**src/rtl/fb_pkg.sv**
```systemverilog
// fb_pkg: shared framebuffer geometry, parameter defaults and arbiter state encoding
package fb_pkg;
  localparam int GB_W = 160;
  localparam int GB_H = 144;
  localparam int FB_ADDR_W = 15;
  localparam int FB_DATA_W = 2;
  localparam int FB_DEPTH_DEF = GB_W * GB_H;
  typedef enum logic [1:0] {
    IDLE  = 2'd0,
    DRAIN = 2'd1,
    CLEAR = 2'd2
  } fb_state_t;
endpackage

```
**src/rtl/fb_arbiter_if.sv**
```systemverilog
// fb_arbiter_if: bus bundle between framebuffer clients, arbiter and RAM
// rd_*: scanout read strobe/address and returned pixel
// wr_*: capture-side valid/ready write handshake
// ram_*: single-port synchronous RAM, one-cycle read latency
// modports: slave = arbiter side, master = client/RAM side
interface fb_arbiter_if import fb_pkg::*; #(
  parameter int ADDR_W = FB_ADDR_W,
  parameter int DATA_W = FB_DATA_W
);
  logic              rd_req;
  logic [ADDR_W-1:0] rd_addr;
  logic              rd_valid;
  logic [DATA_W-1:0] rd_data;
  logic              wr_valid;
  logic              wr_ready;
  logic [ADDR_W-1:0] wr_addr;
  logic [DATA_W-1:0] wr_data;
  logic [ADDR_W-1:0] ram_addr;
  logic              ram_we;
  logic [DATA_W-1:0] ram_wdata;
  logic [DATA_W-1:0] ram_rdata;
  modport slave (
    input  rd_req, rd_addr, wr_valid, wr_addr, wr_data, ram_rdata,
    output rd_valid, rd_data, wr_ready, ram_addr, ram_we, ram_wdata
  );
  modport master (
    output rd_req, rd_addr, wr_valid, wr_addr, wr_data, ram_rdata,
    input  rd_valid, rd_data, wr_ready, ram_addr, ram_we, ram_wdata
  );
endinterface

```
**src/rtl/fb_wr_fifo.sv**
```systemverilog
// fb_wr_fifo: synchronous write buffer with registered occupancy count
// clk/reset: clock, synchronous active-high reset
// push/din: enqueue; pop/dout: dequeue, dout shows the head entry
// full/empty: decoded from the registered count
module fb_wr_fifo #(
  parameter int W = 17,
  parameter int DEPTH = 4
) (
  input  logic         clk,
  input  logic         reset,
  input  logic         push,
  input  logic         pop,
  input  logic [W-1:0] din,
  output logic [W-1:0] dout,
  output logic         full,
  output logic         empty
);
  localparam int AW = $clog2(DEPTH);
  localparam int CW = AW + 1;
  logic [W-1:0]  mem [DEPTH];
  logic [AW-1:0] wp, rp;
  logic [CW-1:0] count;
  assign full = count == CW'(DEPTH);
  assign empty = count == '0;
  assign dout = mem[rp];
  always_ff @(posedge clk)
    if (push) mem[wp] <= din;
  always_ff @(posedge clk)
    if (reset) begin
      wp <= '0;
      rp <= '0;
      count <= '0;
    end else begin
      wp <= wp + AW'(push);
      rp <= rp + AW'(pop);
      count <= count + CW'(push) - CW'(pop);
    end
endmodule

```
**src/rtl/fb_arbiter.sv**
```systemverilog
// fb_arbiter: framebuffer RAM arbiter for scanout reads, buffered capture writes and frame clear
// clk/reset: single clock, synchronous active-high reset
// bus (slave): rd_req/rd_addr -> rd_valid/rd_data two cycles later; wr_valid/wr_ready/wr_addr/wr_data
//   capture writes; ram_addr/ram_we/ram_wdata/ram_rdata single-port sync RAM
// clr_start/clr_busy: frame-clear request pulse, high while draining or clearing
// addr_err: sticky flag for discarded out-of-range writes
// stall_count: saturating count of wr_valid && !wr_ready cycles, only with FB_ARB_STATS_EN defined
module fb_arbiter import fb_pkg::*; #(
  parameter int ADDR_W = FB_ADDR_W,
  parameter int DATA_W = FB_DATA_W,
  parameter int FB_DEPTH = FB_DEPTH_DEF,
  parameter int FIFO_DEPTH = 4
) (
  input  logic        clk,
  input  logic        reset,
  fb_arbiter_if.slave bus,
  input  logic        clr_start,
  output logic        clr_busy,
  output logic        addr_err,
  output logic [15:0] stall_count
);
  localparam logic [ADDR_W-1:0] LAST = ADDR_W'(FB_DEPTH - 1);
  fb_state_t state;
  logic [ADDR_W-1:0] clr_addr, head_addr;
  logic [DATA_W-1:0] head_data;
  logic [ADDR_W+DATA_W-1:0] head;
  logic full, empty, push, pop, clr_we, rd_p1;
  fb_wr_fifo #(.W(ADDR_W + DATA_W), .DEPTH(FIFO_DEPTH)) u_fifo (
    .clk, .reset, .push, .pop,
    .din({bus.wr_addr, bus.wr_data}), .dout(head), .full, .empty
  );
  assign {head_addr, head_data} = head;
  assign clr_busy = state != IDLE;
  assign bus.wr_ready = !reset && !full && state == IDLE;
  assign push = bus.wr_valid && bus.wr_ready;
  // reads always win; the FIFO drains only outside CLEAR, the clear counter only inside it
  assign pop = !reset && !bus.rd_req && state != CLEAR && !empty;
  assign clr_we = !reset && !bus.rd_req && state == CLEAR;
  always_comb begin
    bus.ram_addr = bus.rd_req ? bus.rd_addr : clr_we ? clr_addr : pop ? head_addr : bus.rd_addr;
    bus.ram_we = clr_we || (pop && head_addr <= LAST);
    bus.ram_wdata = clr_we ? '0 : head_data;
  end
  always_ff @(posedge clk)
    if (reset) begin
      state <= IDLE;
      clr_addr <= '0;
      addr_err <= 1'b0;
      rd_p1 <= 1'b0;
      bus.rd_valid <= 1'b0;
      bus.rd_data <= '0;
    end else begin
      rd_p1 <= bus.rd_req;
      bus.rd_valid <= rd_p1;
      if (rd_p1) bus.rd_data <= bus.ram_rdata;
      if (pop && head_addr > LAST) addr_err <= 1'b1;
      if (state == IDLE && clr_start) state <= DRAIN;
      else if (state == DRAIN && empty) begin
        state <= CLEAR;
        clr_addr <= '0;
      end else if (clr_we) begin
        clr_addr <= clr_addr + 1'b1;
        if (clr_addr == LAST) state <= IDLE;
      end
    end
`ifdef FB_ARB_STATS_EN
  always_ff @(posedge clk)
    if (reset) stall_count <= '0;
    else if (bus.wr_valid && !bus.wr_ready && stall_count != 16'hFFFF) stall_count <= stall_count + 1'b1;
`else
  assign stall_count = '0;
`endif
endmodule
```
**src/flat_wrapper.sv**
```systemverilog
// flat-port wrapper written by rule: the top's interface ports become plain ports
module fb_arbiter_flat import fb_pkg::*;
#(
  parameter int ADDR_W = FB_ADDR_W,
  parameter int DATA_W = FB_DATA_W,
  parameter int FB_DEPTH = FB_DEPTH_DEF,
  parameter int FIFO_DEPTH = 4
)
  (clk, reset, clr_start, clr_busy, addr_err, stall_count, bus_rd_req, bus_rd_addr, bus_wr_valid, bus_wr_addr, bus_wr_data, bus_ram_rdata, bus_rd_valid, bus_rd_data, bus_wr_ready, bus_ram_addr, bus_ram_we, bus_ram_wdata);
  fb_arbiter_if #(.ADDR_W(ADDR_W), .DATA_W(DATA_W)) bus_i ();
  input  logic clk;
  input  logic reset;
  input  logic clr_start;
  output logic clr_busy;
  output logic addr_err;
  output logic [15:0] stall_count;
  input wire logic [$bits(bus_i.rd_req)-1:0] bus_rd_req;
  input wire logic [$bits(bus_i.rd_addr)-1:0] bus_rd_addr;
  input wire logic [$bits(bus_i.wr_valid)-1:0] bus_wr_valid;
  input wire logic [$bits(bus_i.wr_addr)-1:0] bus_wr_addr;
  input wire logic [$bits(bus_i.wr_data)-1:0] bus_wr_data;
  input wire logic [$bits(bus_i.ram_rdata)-1:0] bus_ram_rdata;
  output wire logic [$bits(bus_i.rd_valid)-1:0] bus_rd_valid;
  output wire logic [$bits(bus_i.rd_data)-1:0] bus_rd_data;
  output wire logic [$bits(bus_i.wr_ready)-1:0] bus_wr_ready;
  output wire logic [$bits(bus_i.ram_addr)-1:0] bus_ram_addr;
  output wire logic [$bits(bus_i.ram_we)-1:0] bus_ram_we;
  output wire logic [$bits(bus_i.ram_wdata)-1:0] bus_ram_wdata;
  assign bus_i.rd_req = bus_rd_req;
  assign bus_i.rd_addr = bus_rd_addr;
  assign bus_i.wr_valid = bus_wr_valid;
  assign bus_i.wr_addr = bus_wr_addr;
  assign bus_i.wr_data = bus_wr_data;
  assign bus_i.ram_rdata = bus_ram_rdata;
  assign bus_rd_valid = bus_i.rd_valid;
  assign bus_rd_data = bus_i.rd_data;
  assign bus_wr_ready = bus_i.wr_ready;
  assign bus_ram_addr = bus_i.ram_addr;
  assign bus_ram_we = bus_i.ram_we;
  assign bus_ram_wdata = bus_i.ram_wdata;
  fb_arbiter #(.ADDR_W(ADDR_W), .DATA_W(DATA_W), .FB_DEPTH(FB_DEPTH), .FIFO_DEPTH(FIFO_DEPTH)) u_core (.clk(clk), .reset(reset), .bus(bus_i), .clr_start(clr_start), .clr_busy(clr_busy), .addr_err(addr_err), .stall_count(stall_count));
endmodule
```
**config.mk**
```make
export PLATFORM = ihp-sg13g2
export DESIGN_NAME = fb_arbiter_flat
export DESIGN_NICKNAME = d
export VERILOG_FILES = /design/src/rtl/fb_pkg.sv /design/src/rtl/fb_arbiter_if.sv /design/src/rtl/fb_wr_fifo.sv /design/src/rtl/fb_arbiter.sv /design/src/flat_wrapper.sv
export SDC_FILE = /design/constraint.sdc
export NUM_CORES = 1
export LEC_CHECK = 0
export BUFFER_PORTS_ARGS = -buffer_cell sg13g2_buf_2
export CAP_MARGIN = 20
export CORE_ASPECT_RATIO = 0.8
export CORE_MARGIN = 24
export CORE_UTILIZATION = 53
export CTS_BUF_LIST = sg13g2_buf_8
export DETAILED_ROUTE_END_ITERATION = 16
export GPL_TIMING_DRIVEN = 0
export HOLD_SLACK_MARGIN = 0.02
export PLACE_DENSITY = 0.92
export SLEW_MARGIN = 30
export SYNTH_ARGS = -nofsm -noshare
export SYNTH_HDL_FRONTEND = slang
export SYNTH_SLANG_ARGS = --single-unit
```
**constraint.sdc**
```tcl
create_clock -name clk -period 1.2 [get_ports clk]
set_input_delay 0.18 -clock clk [delete_from_list [all_inputs] [get_ports clk]]
set_output_delay 0.18 -clock clk [all_outputs]
set_load 0.02 [all_outputs]
```
Yosys cells after proc, flatten, opt, wreduce, memory -nomap -nowiden
Memories as Yosys holds them, arrays and structs flattened. A register that Yosys moved wholly into a read port is not among the register bits.
Cells that the tools add are included.
{"block": "op_classes", "add_sub_neg": 5, "order_cmp": 2, "eq_ne": 5, "n_mux": 13, "bitwise_logic": 1, "reduce_logical": 27}
{"operator": "2-to-1 mux 15 bit", "count": 5}
{"operator": "adder 15 x 1 -> 15 bit (second input constant)", "count": 1}
{"operator": "equality test 15 bit (second input constant)", "count": 1}
{"operator": "greater-than comparator 15 bit (second input constant)", "count": 1}
{"operator": "less-or-equal comparator 15 bit (second input constant)", "count": 1}
{"operator": "logical AND 1 bit", "count": 11}
{"operator": "2-to-1 mux 2 bit", "count": 5}
{"operator": "AND reduction 2 bit", "count": 3}
{"operator": "nonzero test 2 bit", "count": 3}
{"operator": "nonzero test 3 bit", "count": 2}
{"operator": "adder 2 x 1 -> 2 bit", "count": 2}
{"operator": "logical NOT 1 bit", "count": 4}
{"operator": "adder 3 x 1 -> 3 bit", "count": 1}
{"operator": "equality test 3 bit (second input constant)", "count": 1}
{"operator": "logical NOT 3 bit", "count": 1}
{"operator": "2-to-1 mux 1 bit", "count": 3}
{"operator": "subtractor 3 x 1 -> 3 bit", "count": 1}
{"operator": "equality test 2 x 1 -> 1 bit (second input constant)", "count": 1}
{"operator": "equality test 2 bit (second input constant)", "count": 1}
{"operator": "logical NOT 2 bit", "count": 1}
{"operator": "!= test 2 bit (second input constant)", "count": 1}
{"operator": "OR reduction 2 bit", "count": 1}
{"operator": "logical OR 1 bit", "count": 1}
{"operator": "NOT 1 bit", "count": 1}
{"block": "word_totals", "regBits": 29, "mem_bits_rw": 68, "input_bits": 39, "word_cells": 64, "memories": 1}
{"memory": "u_core.u_fifo.mem", "depth": 4, "word_bits": 17, "read_ports": 1, "rd_clocked_by_memory_dff": 1, "write_ports": 1, "line_no": "fb_wr_fifo.sv:20", "rtl": "logic [W-1:0] mem [DEPTH];"}

Longest topological paths before layout
Gate-level depths: netlist of the first run.
{"block": "depth", "depth_word": 7, "ltp_mapped": 9, "depth_no_buf": 5}

Hierarchy
A second synthesis of the first run with hierarchy kept.
{"block": "unflattened", "cells_unflattened": 378, "area_unflattened_um2": 8914.1}
{"mod": "fb_wr_fifo", "n_inst": 1, "cells_each": 206, "area_per_inst_um2": 6119.9}
{"mod": "fb_arbiter", "n_inst": 1, "cells_each": 172, "area_per_inst_um2": 2794.2}

Worst setup path after synthesis of the first run
Ideal clock, no wire load.
{"block": "synth_timing", "path_type": "reg2out", "startpoint": "register, netlist name u_core.u_fifo.rp[0]", "endpoint": "output bus_ram_we", "t_arrival_ps": 1084, "t_required_ps": 1020, "path_slack_ps": -64, "path_stages_with_launch": 6, "path_buffers": 2, "path_cell_list": "dfrbpq_1 > buf_4 > buf_2 > mux4_1 > o21ai_1 > a21o_1"}
{"element": "end: declaration", "line_no": "flat_wrapper.sv:27", "rtl": "output wire logic [$bits(bus_i.ram_we)-1:0] bus_ram_we;"}

==> results of run 1 <==
-- routing by layer --
layer   up-vias  wire, µm  GRT usage [%]
Metal5        -        62              0
Metal4        2       774              0
Metal3      119      8870           13.2
Metal2     1832     11400           23.2
Metal1     1965         -              -
-- how the worst max path moves through the flow --
stage / to / slack, ns / cells after the start
after floorplan: u_core.u_fifo.mem[1][10] / -0.04 / 9
after global placement: bus_ram_we / -0.29 / 6
after detailed placement: bus_ram_we / -0.98 / 8
after CTS: bus_ram_we / -0.38 / 8
after global routing: bus_ram_addr[5] / -0.49 / 7
final: bus_ram_addr[5] / -0.36 / 7
-- stage by stage --
step / area, µm² / util [%] / setup TNS (ns) / setup slack (ns)
finish: 12800 / 77.8 / -12.93 / -0.357
global route: 12800 / 77.8 / -20.97 / -0.485
CTS: 12400 / 75.1 / -15.44 / -0.384
detailed placement: 10500 / 63.6 / -42.60 / -0.975
global placement: 10300 / 62.8 / -5.85 / -0.294
floorplan: 9770 / - / -1.35 / -0.0392
-- cells by family (layout without fill, tap and decap cells) --
| group | count (synthesis) | after routing | synth area share [%] |
|---|---|---|---|
| xor+xnor | 19 | 19 | 3.08 |
| mux | 91 | 91 | 22.2 |
| other cells | 2 | 113 | 0.162 |
| flops | 97 | 97 | 53.1 |
| simple gates | 114 | 114 | 11.1 |
| buf+inv | 48 | 227 | 6.50 |
| compound gates | 36 | 36 | 3.89 |
-- flip-flops by register name, summed over array words and instances, names as in the netlist --
| name | flops |
|---|---|
| u_core.bus.rd_valid | 1 |
| u_core.rd_p1 | 1 |
| u_core.clr_addr | 15 |
| u_core.u_fifo.wp | 2 |
| u_core.u_fifo.mem | 68 |
| u_core.u_fifo.count | 3 |
| u_core.addr_err | 1 |
| u_core.bus.rd_data | 2 |
| u_core.u_fifo.rp | 2 |
| u_core.state | 2 |
-- power by group --
part / switching [mW] / internal (mW)
clock: 0.865 / 1.07
combinational: 0.836 / 1.26
sequential: 0.257 / 5.25
total: 1.96 / 7.59
-- timing repair --
action,in CTS,in global routing
gates resized for setup,119,44
setup buffers,60,24
endpoints found under the setup margin,102,110
pin swaps,24,28
-- cell usage after synthesis, drive strengths merged --
master,instances
nand2,28
or3,1
buf,43
nand3b,2
xor2,12
nor2,25
and4,3
nor3,3
nand4,6
tiehi,1
and3,1
a21oi,15
tielo,1
a221oi,1
inv,5
mux4,17
and2,14
nor4,2
or2,2
a21o,1
nor2b,8
dfrbpq,97
a22oi,4
nand2b,6
xnor2,7
mux2,74
o21ai,15
nand3,13
-- cell type report --
type / count / share of cell area, %
tie cells: 113 / 6.42
repair buffers: 153 / 18.3
flip-flops and latches: 97 / 37.3
inverters: 5 / 0.213
clock buffers: 17 / 3.14
plain buffers: 37 / 4.84
multi-input cells: 260 / 29.1
clock inverters: 15 / 0.639
==> run metrics, run 1 <==
outcome finished, violations left; failing checks max-fanout violations, negative setup slack; Rows 30; synth unique cells 35; Die H 164 µm; placed cell count 598; drt initial violations ~270; Syn Inst Count roughly 410; Worst setup EP type output pin; max-fanout violation count 1; Worst slew margin ~93%; clk buf depth 2; slack of the critical path -0.357 ns; total track usage 8.83%; Hold Buf Count CTS 0; Final Critical Period roughly 1.6 ns; PwrDens 747 nW/µm²; Routability Congestion roughly 0.54; I/O pins 79; Synth top area share approximately 53%; Worst R2R Start u_core.state[1]; via count a little under 4000; Skew-Pair Late Insertion Delay 0.23 ns; CTS tree built; post-DR wirelength/cell 30.3 µm; Yosys reg bits 97; Worst Setup Start Kind register; Non-Filler Instances about 700; FF/Latch Area 4760 µm²; leak pwr between 300 and 400 nW; nets 723; worst-path fanout max 5; H-tree depth 4; Via-to-Cell Ratio about 5.6; die width ~190 µm; Residual DRC 0; IO buf count a little over 60; most area-consuming cells after synthesis dfrbpq_1 53%, mux2_1 15%, mux4_1 7.2%, nand2_1 2.2%, buf_16 2.0%; Endpoint, Worst Hold u_core.bus.rd_data[0]; R2R Path End u_core.u_fifo.mem[3][9]; TAP cells 0; HP Start reset; Slew Viols, Final 0; Clk pin slew, worst setup/hold paths 0.03 ns; total global routing overflow 0; Final Setup Violations 95; Power, Total 9.55 mW; Hold Path Depth 2; global-route wire length before repair 30700 µm; Layout area overhead 42.8%; CP Class register to output pin; family with the most delay on the worst path buffers and inverters; multi-input logic area between 3000 and 4000 µm²; unrepaired setup endpoints after global routing yes; largest stage delay on the critical path about 0.28 ns; most frequent cells in the layout 97 x tiehi, 90 x dfrbpq_1, 74 x mux2_1; Crit path buffers/inverters 3; cts bufs inserted 17; crit share post-route 130%; Final ANT Viol Nets 0; critical path startpoint u_core.u_fifo.rp[0]; clock root cell buf_8; layout cell share with drive strength beyond 1 between 20% and 30%; post-synthesis sequential area ratio 53.1%; DR pass1 iterations 4; number of antenna violations at the first check in global routing 0; ANT cells 0; Max VDD drop 11.4 mV; endpoints failing hold 0; Starting Density between 50% and 60%; number of max-cap violations 0; reg2reg setup slack -0.19 ns; syn_area_per_cell around 22 µm²; commonest non-fill, non-tap cell in the layout tiehi; Hold/Removal Path Class primary input to register; crit path cell chain buf_16, buf_1, mux4_1, and2_1, a21oi_1, o21ai_1, buf_2; Synth Warn # 1; Syn Std Cell Area about 9000 µm²; Final Skew between 0.007 and 0.008 ns; DP HPWL ~14000 µm; Worst path slowest cell mux4_1; Worst Path Arrival ~1.4 ns; DRT Wirelength roughly 21000 µm; clock sink count 97; vias in the first global route slightly above 4000; die area 31800 µm²; cell taking the most area after synthesis dfrbpq_1; Hold WS about 0.055 ns; WP data required around 1.0 ns; max frequency between 600 and 700 MHz; FILL cells about 590; reg2reg path depth 9; Worst-Margin Slew 0.184 ns; Core Area 16400 µm²; pin count of the biggest net entering global routing 17
Note: power is estimated with default switching activity, not from simulation.
==> run 2, diff against run 1 <==
--- a/config.mk
+++ b/config.mk
@@ -5,7 +5,7 @@
 export SDC_FILE = /design/constraint.sdc
 export NUM_CORES = 1
 export LEC_CHECK = 0
-export BUFFER_PORTS_ARGS = -buffer_cell sg13g2_buf_2
+export BUFFER_PORTS_ARGS = -buffer_cell sg13g2_buf_4
 export CAP_MARGIN = 20
 export CORE_ASPECT_RATIO = 0.8
 export CORE_MARGIN = 24
==> run 2 against run 1 <==
  * Hold slack worse by 0.0024 ns
  * Largest power group unchanged
  * Clock skew is 0.0038 ns higher
  * Sequential share of layout area decreased by 0.37 points
  * Highest routed layer unchanged
  * The flow still finishes with violations (max-fanout violations, negative setup slack)
  * Largest cell class unchanged
  * Critical endpoint is now bus_ram_addr[12]
==> run metrics, run 2 (synthesis gave the netlist of run 1 again) <==
outcome finished, violations left; failing checks max-fanout violations, negative setup slack; placed cell count roughly 600; ANT cells 0; max frequency roughly 650 MHz; layout cell share with drive strength beyond 1 about 25%; Clk pin slew, worst setup/hold paths about 0.03 ns; I/O pins 79; dpl ws -0.959 ns; DP HPWL ~14000 µm; Skew-Pair Late Insertion Delay 0.24 ns; Rows 30; Detail Route Metal3 WL between 8000 and 9000 µm; Hold/Removal Path Class primary input to register; Max VDD drop around 7.4 mV; GRT Metal3 Usage about an eighth; number of max-cap violations 0; most used routing layer in global routing Metal2; multi-input logic area between 3000 and 4000 µm²; Worst setup EP type output pin; most frequent cells in the layout 97 x tiehi, 90 x dfrbpq_1, 74 x mux2_1; number of antenna violations at the first check in global routing 0; H-tree depth 4; post-DR wirelength/cell between 20 and 30 µm; Layout area overhead 44.2%; routed wl Metal4 slightly below 1000 µm; PwrDens 739 nW/µm²; Core Area approximately 16000 µm²; max-fanout violation count 1; IO buf count between 60 and 70; DR pass1 iterations 5; endpoints failing hold 0; Final Skew around 0.011 ns; Routability Congestion ~0.54; CTS tree built; Final Critical Period 1.53 ns; Slew Viols, Final 0; Largest register FFs 68; Crit path buffers/inverters 5; Metal4 Use GR less than 1%; TAP cells 0; vias in the first global route slightly above 4000; Die H roughly 160 µm; Hold Buf Count CTS 0; global-route wire length before repair about 30000 µm; drt initial violations 252; Worst slew margin 90.8%; Non-Filler Instances between 600 and 700; unrepaired setup endpoints after global routing yes; crit path cell chain buf_16, buf_4, mux4_1, buf_1, buf_1, a22oi_1, nand2_1, buf_4; Via-to-Cell Ratio 5.60; slack of the critical path -0.334 ns; Worst-Margin Slew around 0.23 ns; Final Setup Violations 98; Hold WS 0.0527 ns; die area about 32000 µm²; crit share post-route 128%; commonest non-fill, non-tap cell in the layout tiehi; nets roughly 720; largest stage delay on the critical path approximately 0.24 ns; FILL cells around 560; Residual DRC 0; Worst Setup Start Kind register; TNS Setup -15.10 ns; total track usage ~8.5%; Metal2 usage a little over a fifth; die width between 150 and 200 µm; largest registers u_core.u_fifo.mem: 68 flops, u_core.clr_addr: 15 flops, u_core.u_fifo.count: 3 flops; Worst Path Arrival ~1.4 ns; via count 3900; DRT Wirelength 20900 µm; family with the most delay on the worst path buffers and inverters; cts bufs inserted 17; total global routing overflow 0; CP Class register to output pin; Worst path slowest cell mux4_1; pin count of the biggest net entering global routing 17; largest register by flop count u_core.u_fifo.mem; clock sink count 97; worst-path fanout max 6; Metal2 Wirelength 11000 µm; leak pwr approximately 360 nW; clk buf depth 2; WP data required between 1 and 1.5 ns; clock root cell buf_8; Power, Total 9.55 mW; FF/Latch Area approximately 4800 µm²; Final ANT Viol Nets 0; Starting Density a little over half
[run 2: cell count changes in the layout (fill, tap and decap cells not counted), sizes merged]
cell / change
buf: -1
[run 2: area by class of cell]
class                      count  share of cell area [%]
buffer                        39                    5.16
tie                          113                    6.35
clock buffer                  17                    3.11
clock inverter                15                   0.632
timing repair buffer         150                    18.8
sequential                    97                    36.9
inverter                       5                   0.211
multi-input combinational    260                    28.9
[run 2: final timing paths]
| check | start | end | slack (ns) | depth (start not counted) |
|---|---|---|---|---|
| hold / removal | reset | u_core.bus.rd_data[0] | 0.05 | 2 |
| setup reg to reg | u_core.state[0] | u_core.u_fifo.mem[1][16] | -0.21 | 10 |
| hold reg to reg | u_core.bus.rd_data[0] | u_core.bus.rd_data[0] | 0.31 | 2 |
| setup / recovery | u_core.u_fifo.rp[0] | bus_ram_addr[12] | -0.33 | 8 |
[run 2: stage by stage]
step	utilization [%]	cell area [µm²]
after floorplan	-	9770
after global placement	64.8	10700
after detailed placement	65.6	10800
after CTS	75.4	12400
after global routing	78.5	12900
final	78.5	12900
[run 2: timing repair]
item | CTS | global route
setup endpoints to repair | 101 | 105
setup buffers | 41 | 40
resized for setup | 105 | 49
pin swaps | 17 | 21
[run 2: routing by layer]
layer,vias to the layer above,part of all wire [%]
Metal2,1780,53
Metal5,-,0.062
Metal4,4,4.6
Metal1,1967,-
Metal3,149,43
[run 2: power breakdown]
group	internal, mW	switching (mW)
Clock	1.07	0.851
Sequential	5.25	0.265
Combinational	1.28	0.821
==> run 3, diff against run 2 <==
--- a/config.mk
+++ b/config.mk
@@ -15,6 +15,7 @@
 export GPL_TIMING_DRIVEN = 0
 export HOLD_SLACK_MARGIN = 0.02
 export PLACE_DENSITY = 0.92
+export REMOVE_ABC_BUFFERS = 1
 export SLEW_MARGIN = 30
 export SYNTH_ARGS = -nofsm -noshare
 export SYNTH_HDL_FRONTEND = slang
==> run 3 against run 2 <==
  * The run still ends with max-fanout violations, negative setup slack unresolved
  * Final cell count fell by 2.0%
  * Final area fell by 1.8%
  * Clock skew fell by 0.0065 ns
  * Hold slack improved by 0.055 ns
  * Total power rose by 0.16%
  * Flip-flop and latch count did not move
  * Critical path type unchanged
  * Largest cell class unchanged
  * Highest routed layer is now Metal4
==> run metrics, run 3 (synthesis gave the netlist of run 1 again) <==
total track usage roughly 9.1%; most frequent cells in the layout 97 x tiehi, 90 x dfrbpq_1, 74 x mux2_1; Metal2 Wirelength between 10000 and 15000 µm; unrepaired setup endpoints after global routing yes; Hold Buf Count CTS 0; Hold WS ~0.11 ns; Slew Viols, Final 0; largest register by flop count u_core.u_fifo.mem; I/O pins 79; Via-to-Cell Ratio roughly 6; Core Area between 15000 and 20000 µm²; Die H between 150 and 200 µm; PwrDens between 700 and 800 nW/µm²; Final ANT Viol Nets 0; Final Critical Period 1.63 ns; DRT Wirelength between 20000 and 25000 µm; Worst slew margin about nine tenths; Hold/Removal Path Class primary input to register; CP Class register to output pin; H-tree depth 4; DR pass1 iterations 5; Residual DRC 0; die width 193 µm; post-DR wirelength/cell around 32 µm; cts bufs inserted 17; crit path cell chain buf_8, buf_16, mux4_1, or2_1, and3_1, o21ai_1, a21o_1, buf_8; nets about 710; Final Setup Violations 105; TAP cells 0; pin count of the biggest net entering global routing 17; drt initial violations about 300; Starting Density roughly 54%; CP most frequent cell buf_8; Detail Route Metal3 WL 8600 µm; CTS tree built; slack of the critical path -0.428 ns; Clk pin slew, worst setup/hold paths approximately 0.03 ns; clock sink count 97; endpoints failing hold 0; total global routing overflow 0; Max VDD drop a little over 10 mV; via count between 4000 and 5000; largest registers u_core.u_fifo.mem: 68 flops, u_core.clr_addr: 15 flops, u_core.u_fifo.count: 3 flops; layout cell share with drive strength beyond 1 between 20 and 30%; vias in the first global route around 4100; worst-path fanout max 4; largest stage delay on the critical path approximately 0.27 ns; Power, Total approximately 9.6 mW; ANT cells 0; max frequency 614 MHz; Routability Congestion ~0.5; Worst-Margin Slew ~0.20 ns; reg2reg setup slack -0.34 ns; Rows 30; Final Skew roughly 0.0046 ns; outcome finished, violations left; leak pwr about 370 nW; Skew-Pair Late Insertion Delay 0.23 ns; Worst Setup Start Kind register; clock root cell buf_8; clk buf depth 2; IO buf count between 60 and 70; crit share post-route 136%; Worst Path Arrival roughly 1.5 ns; global-route wire length before repair roughly 32000 µm; WP data required slightly above 1 ns; routed wl Metal4 1590 µm; Largest register FFs about 70; dpl ws -1.13 ns; DP HPWL 13800 µm; Layout area overhead 41.7%; max-fanout violation count 1; Worst setup EP type output pin; number of antenna violations at the first check in global routing 0; commonest non-fill, non-tap cell in the layout tiehi; number of max-cap violations 0; failing checks max-fanout violations, negative setup slack; Worst path slowest cell mux4_1; die area 31800 µm²
## run 3: changes by cell type in the layout (fill, tap and decap cells not counted), sizes merged
cell,before,now
buf,206,192
## run 3: worst paths after layout
kind                             from                    end  cells after the start
setup reg to reg      u_core.state[1]    u_core.clr_addr[12]                     11
setup / recovery  u_core.u_fifo.rp[0]             bus_ram_we                      8
hold reg to reg       u_core.addr_err        u_core.addr_err                      2
hold / removal                  reset  u_core.bus.rd_data[1]                      2
## run 3: metal layers
layer	vias up	GRT usage [%]	share of wire, %
Metal2	1929	23.9	54
Metal5	-	0	0
Metal3	213	12.9	39
Metal1	1949	-	-
Metal4	0	0.942	7.2
## run 3: layout make-up
| cell class | instances | area, µm² |
|---|---|---|
| Fill cell | 561 | 3750 |
| Sequential cell | 97 | 4760 |
| Clock inverter | 15 | 81.6 |
| Tie cell | 113 | 820 |
| Timing Repair Buffer | 175 | 2860 |
| Multi-Input combinational cell | 260 | 3730 |
| Clock buffer | 17 | 401 |
| Inverter | 5 | 27.2 |
## run 3: what timing repair did
action                                  in CTS  in global routing
endpoints found under the setup margin     108                109
setup buffers                               84                 27
pin swaps                                   30                 24
gates resized for setup                    132                 52
hold endpoints to repair                     0                  0
## run 3: stage by stage
step	util, %	cells	TNS, ns	area, µm²
final	77.2	682	-21.95	12700
after global routing	77.2	682	-28.09	12700
after CTS	74.4	673	-16.78	12200
after detailed placement	62.9	570	-67.20	10300
after global placement	61.5	537	-100.06	10100
after floorplan	-	475	-45.27	9200
## run 3: where the power goes
| part | internal (mW) | total, mW | switching [mW] |
|---|---|---|---|
| Clock | 1.07 | 1.94 | 0.867 |
| Combinational | 1.28 | 2.12 | 0.847 |
| Sequential | 5.25 | 5.50 | 0.247 |
| Total | 7.60 | 9.56 | 1.96 |
## run 3: worst max-delay path: cells and delay by family, from the launching register on
kind / cells / cell delay, ns
compound gates: 2 / 0.26
buf+inv: 3 / 0.24
flops: 1 / 0.20
mux: 1 / 0.27
simple gates: 2 / 0.23
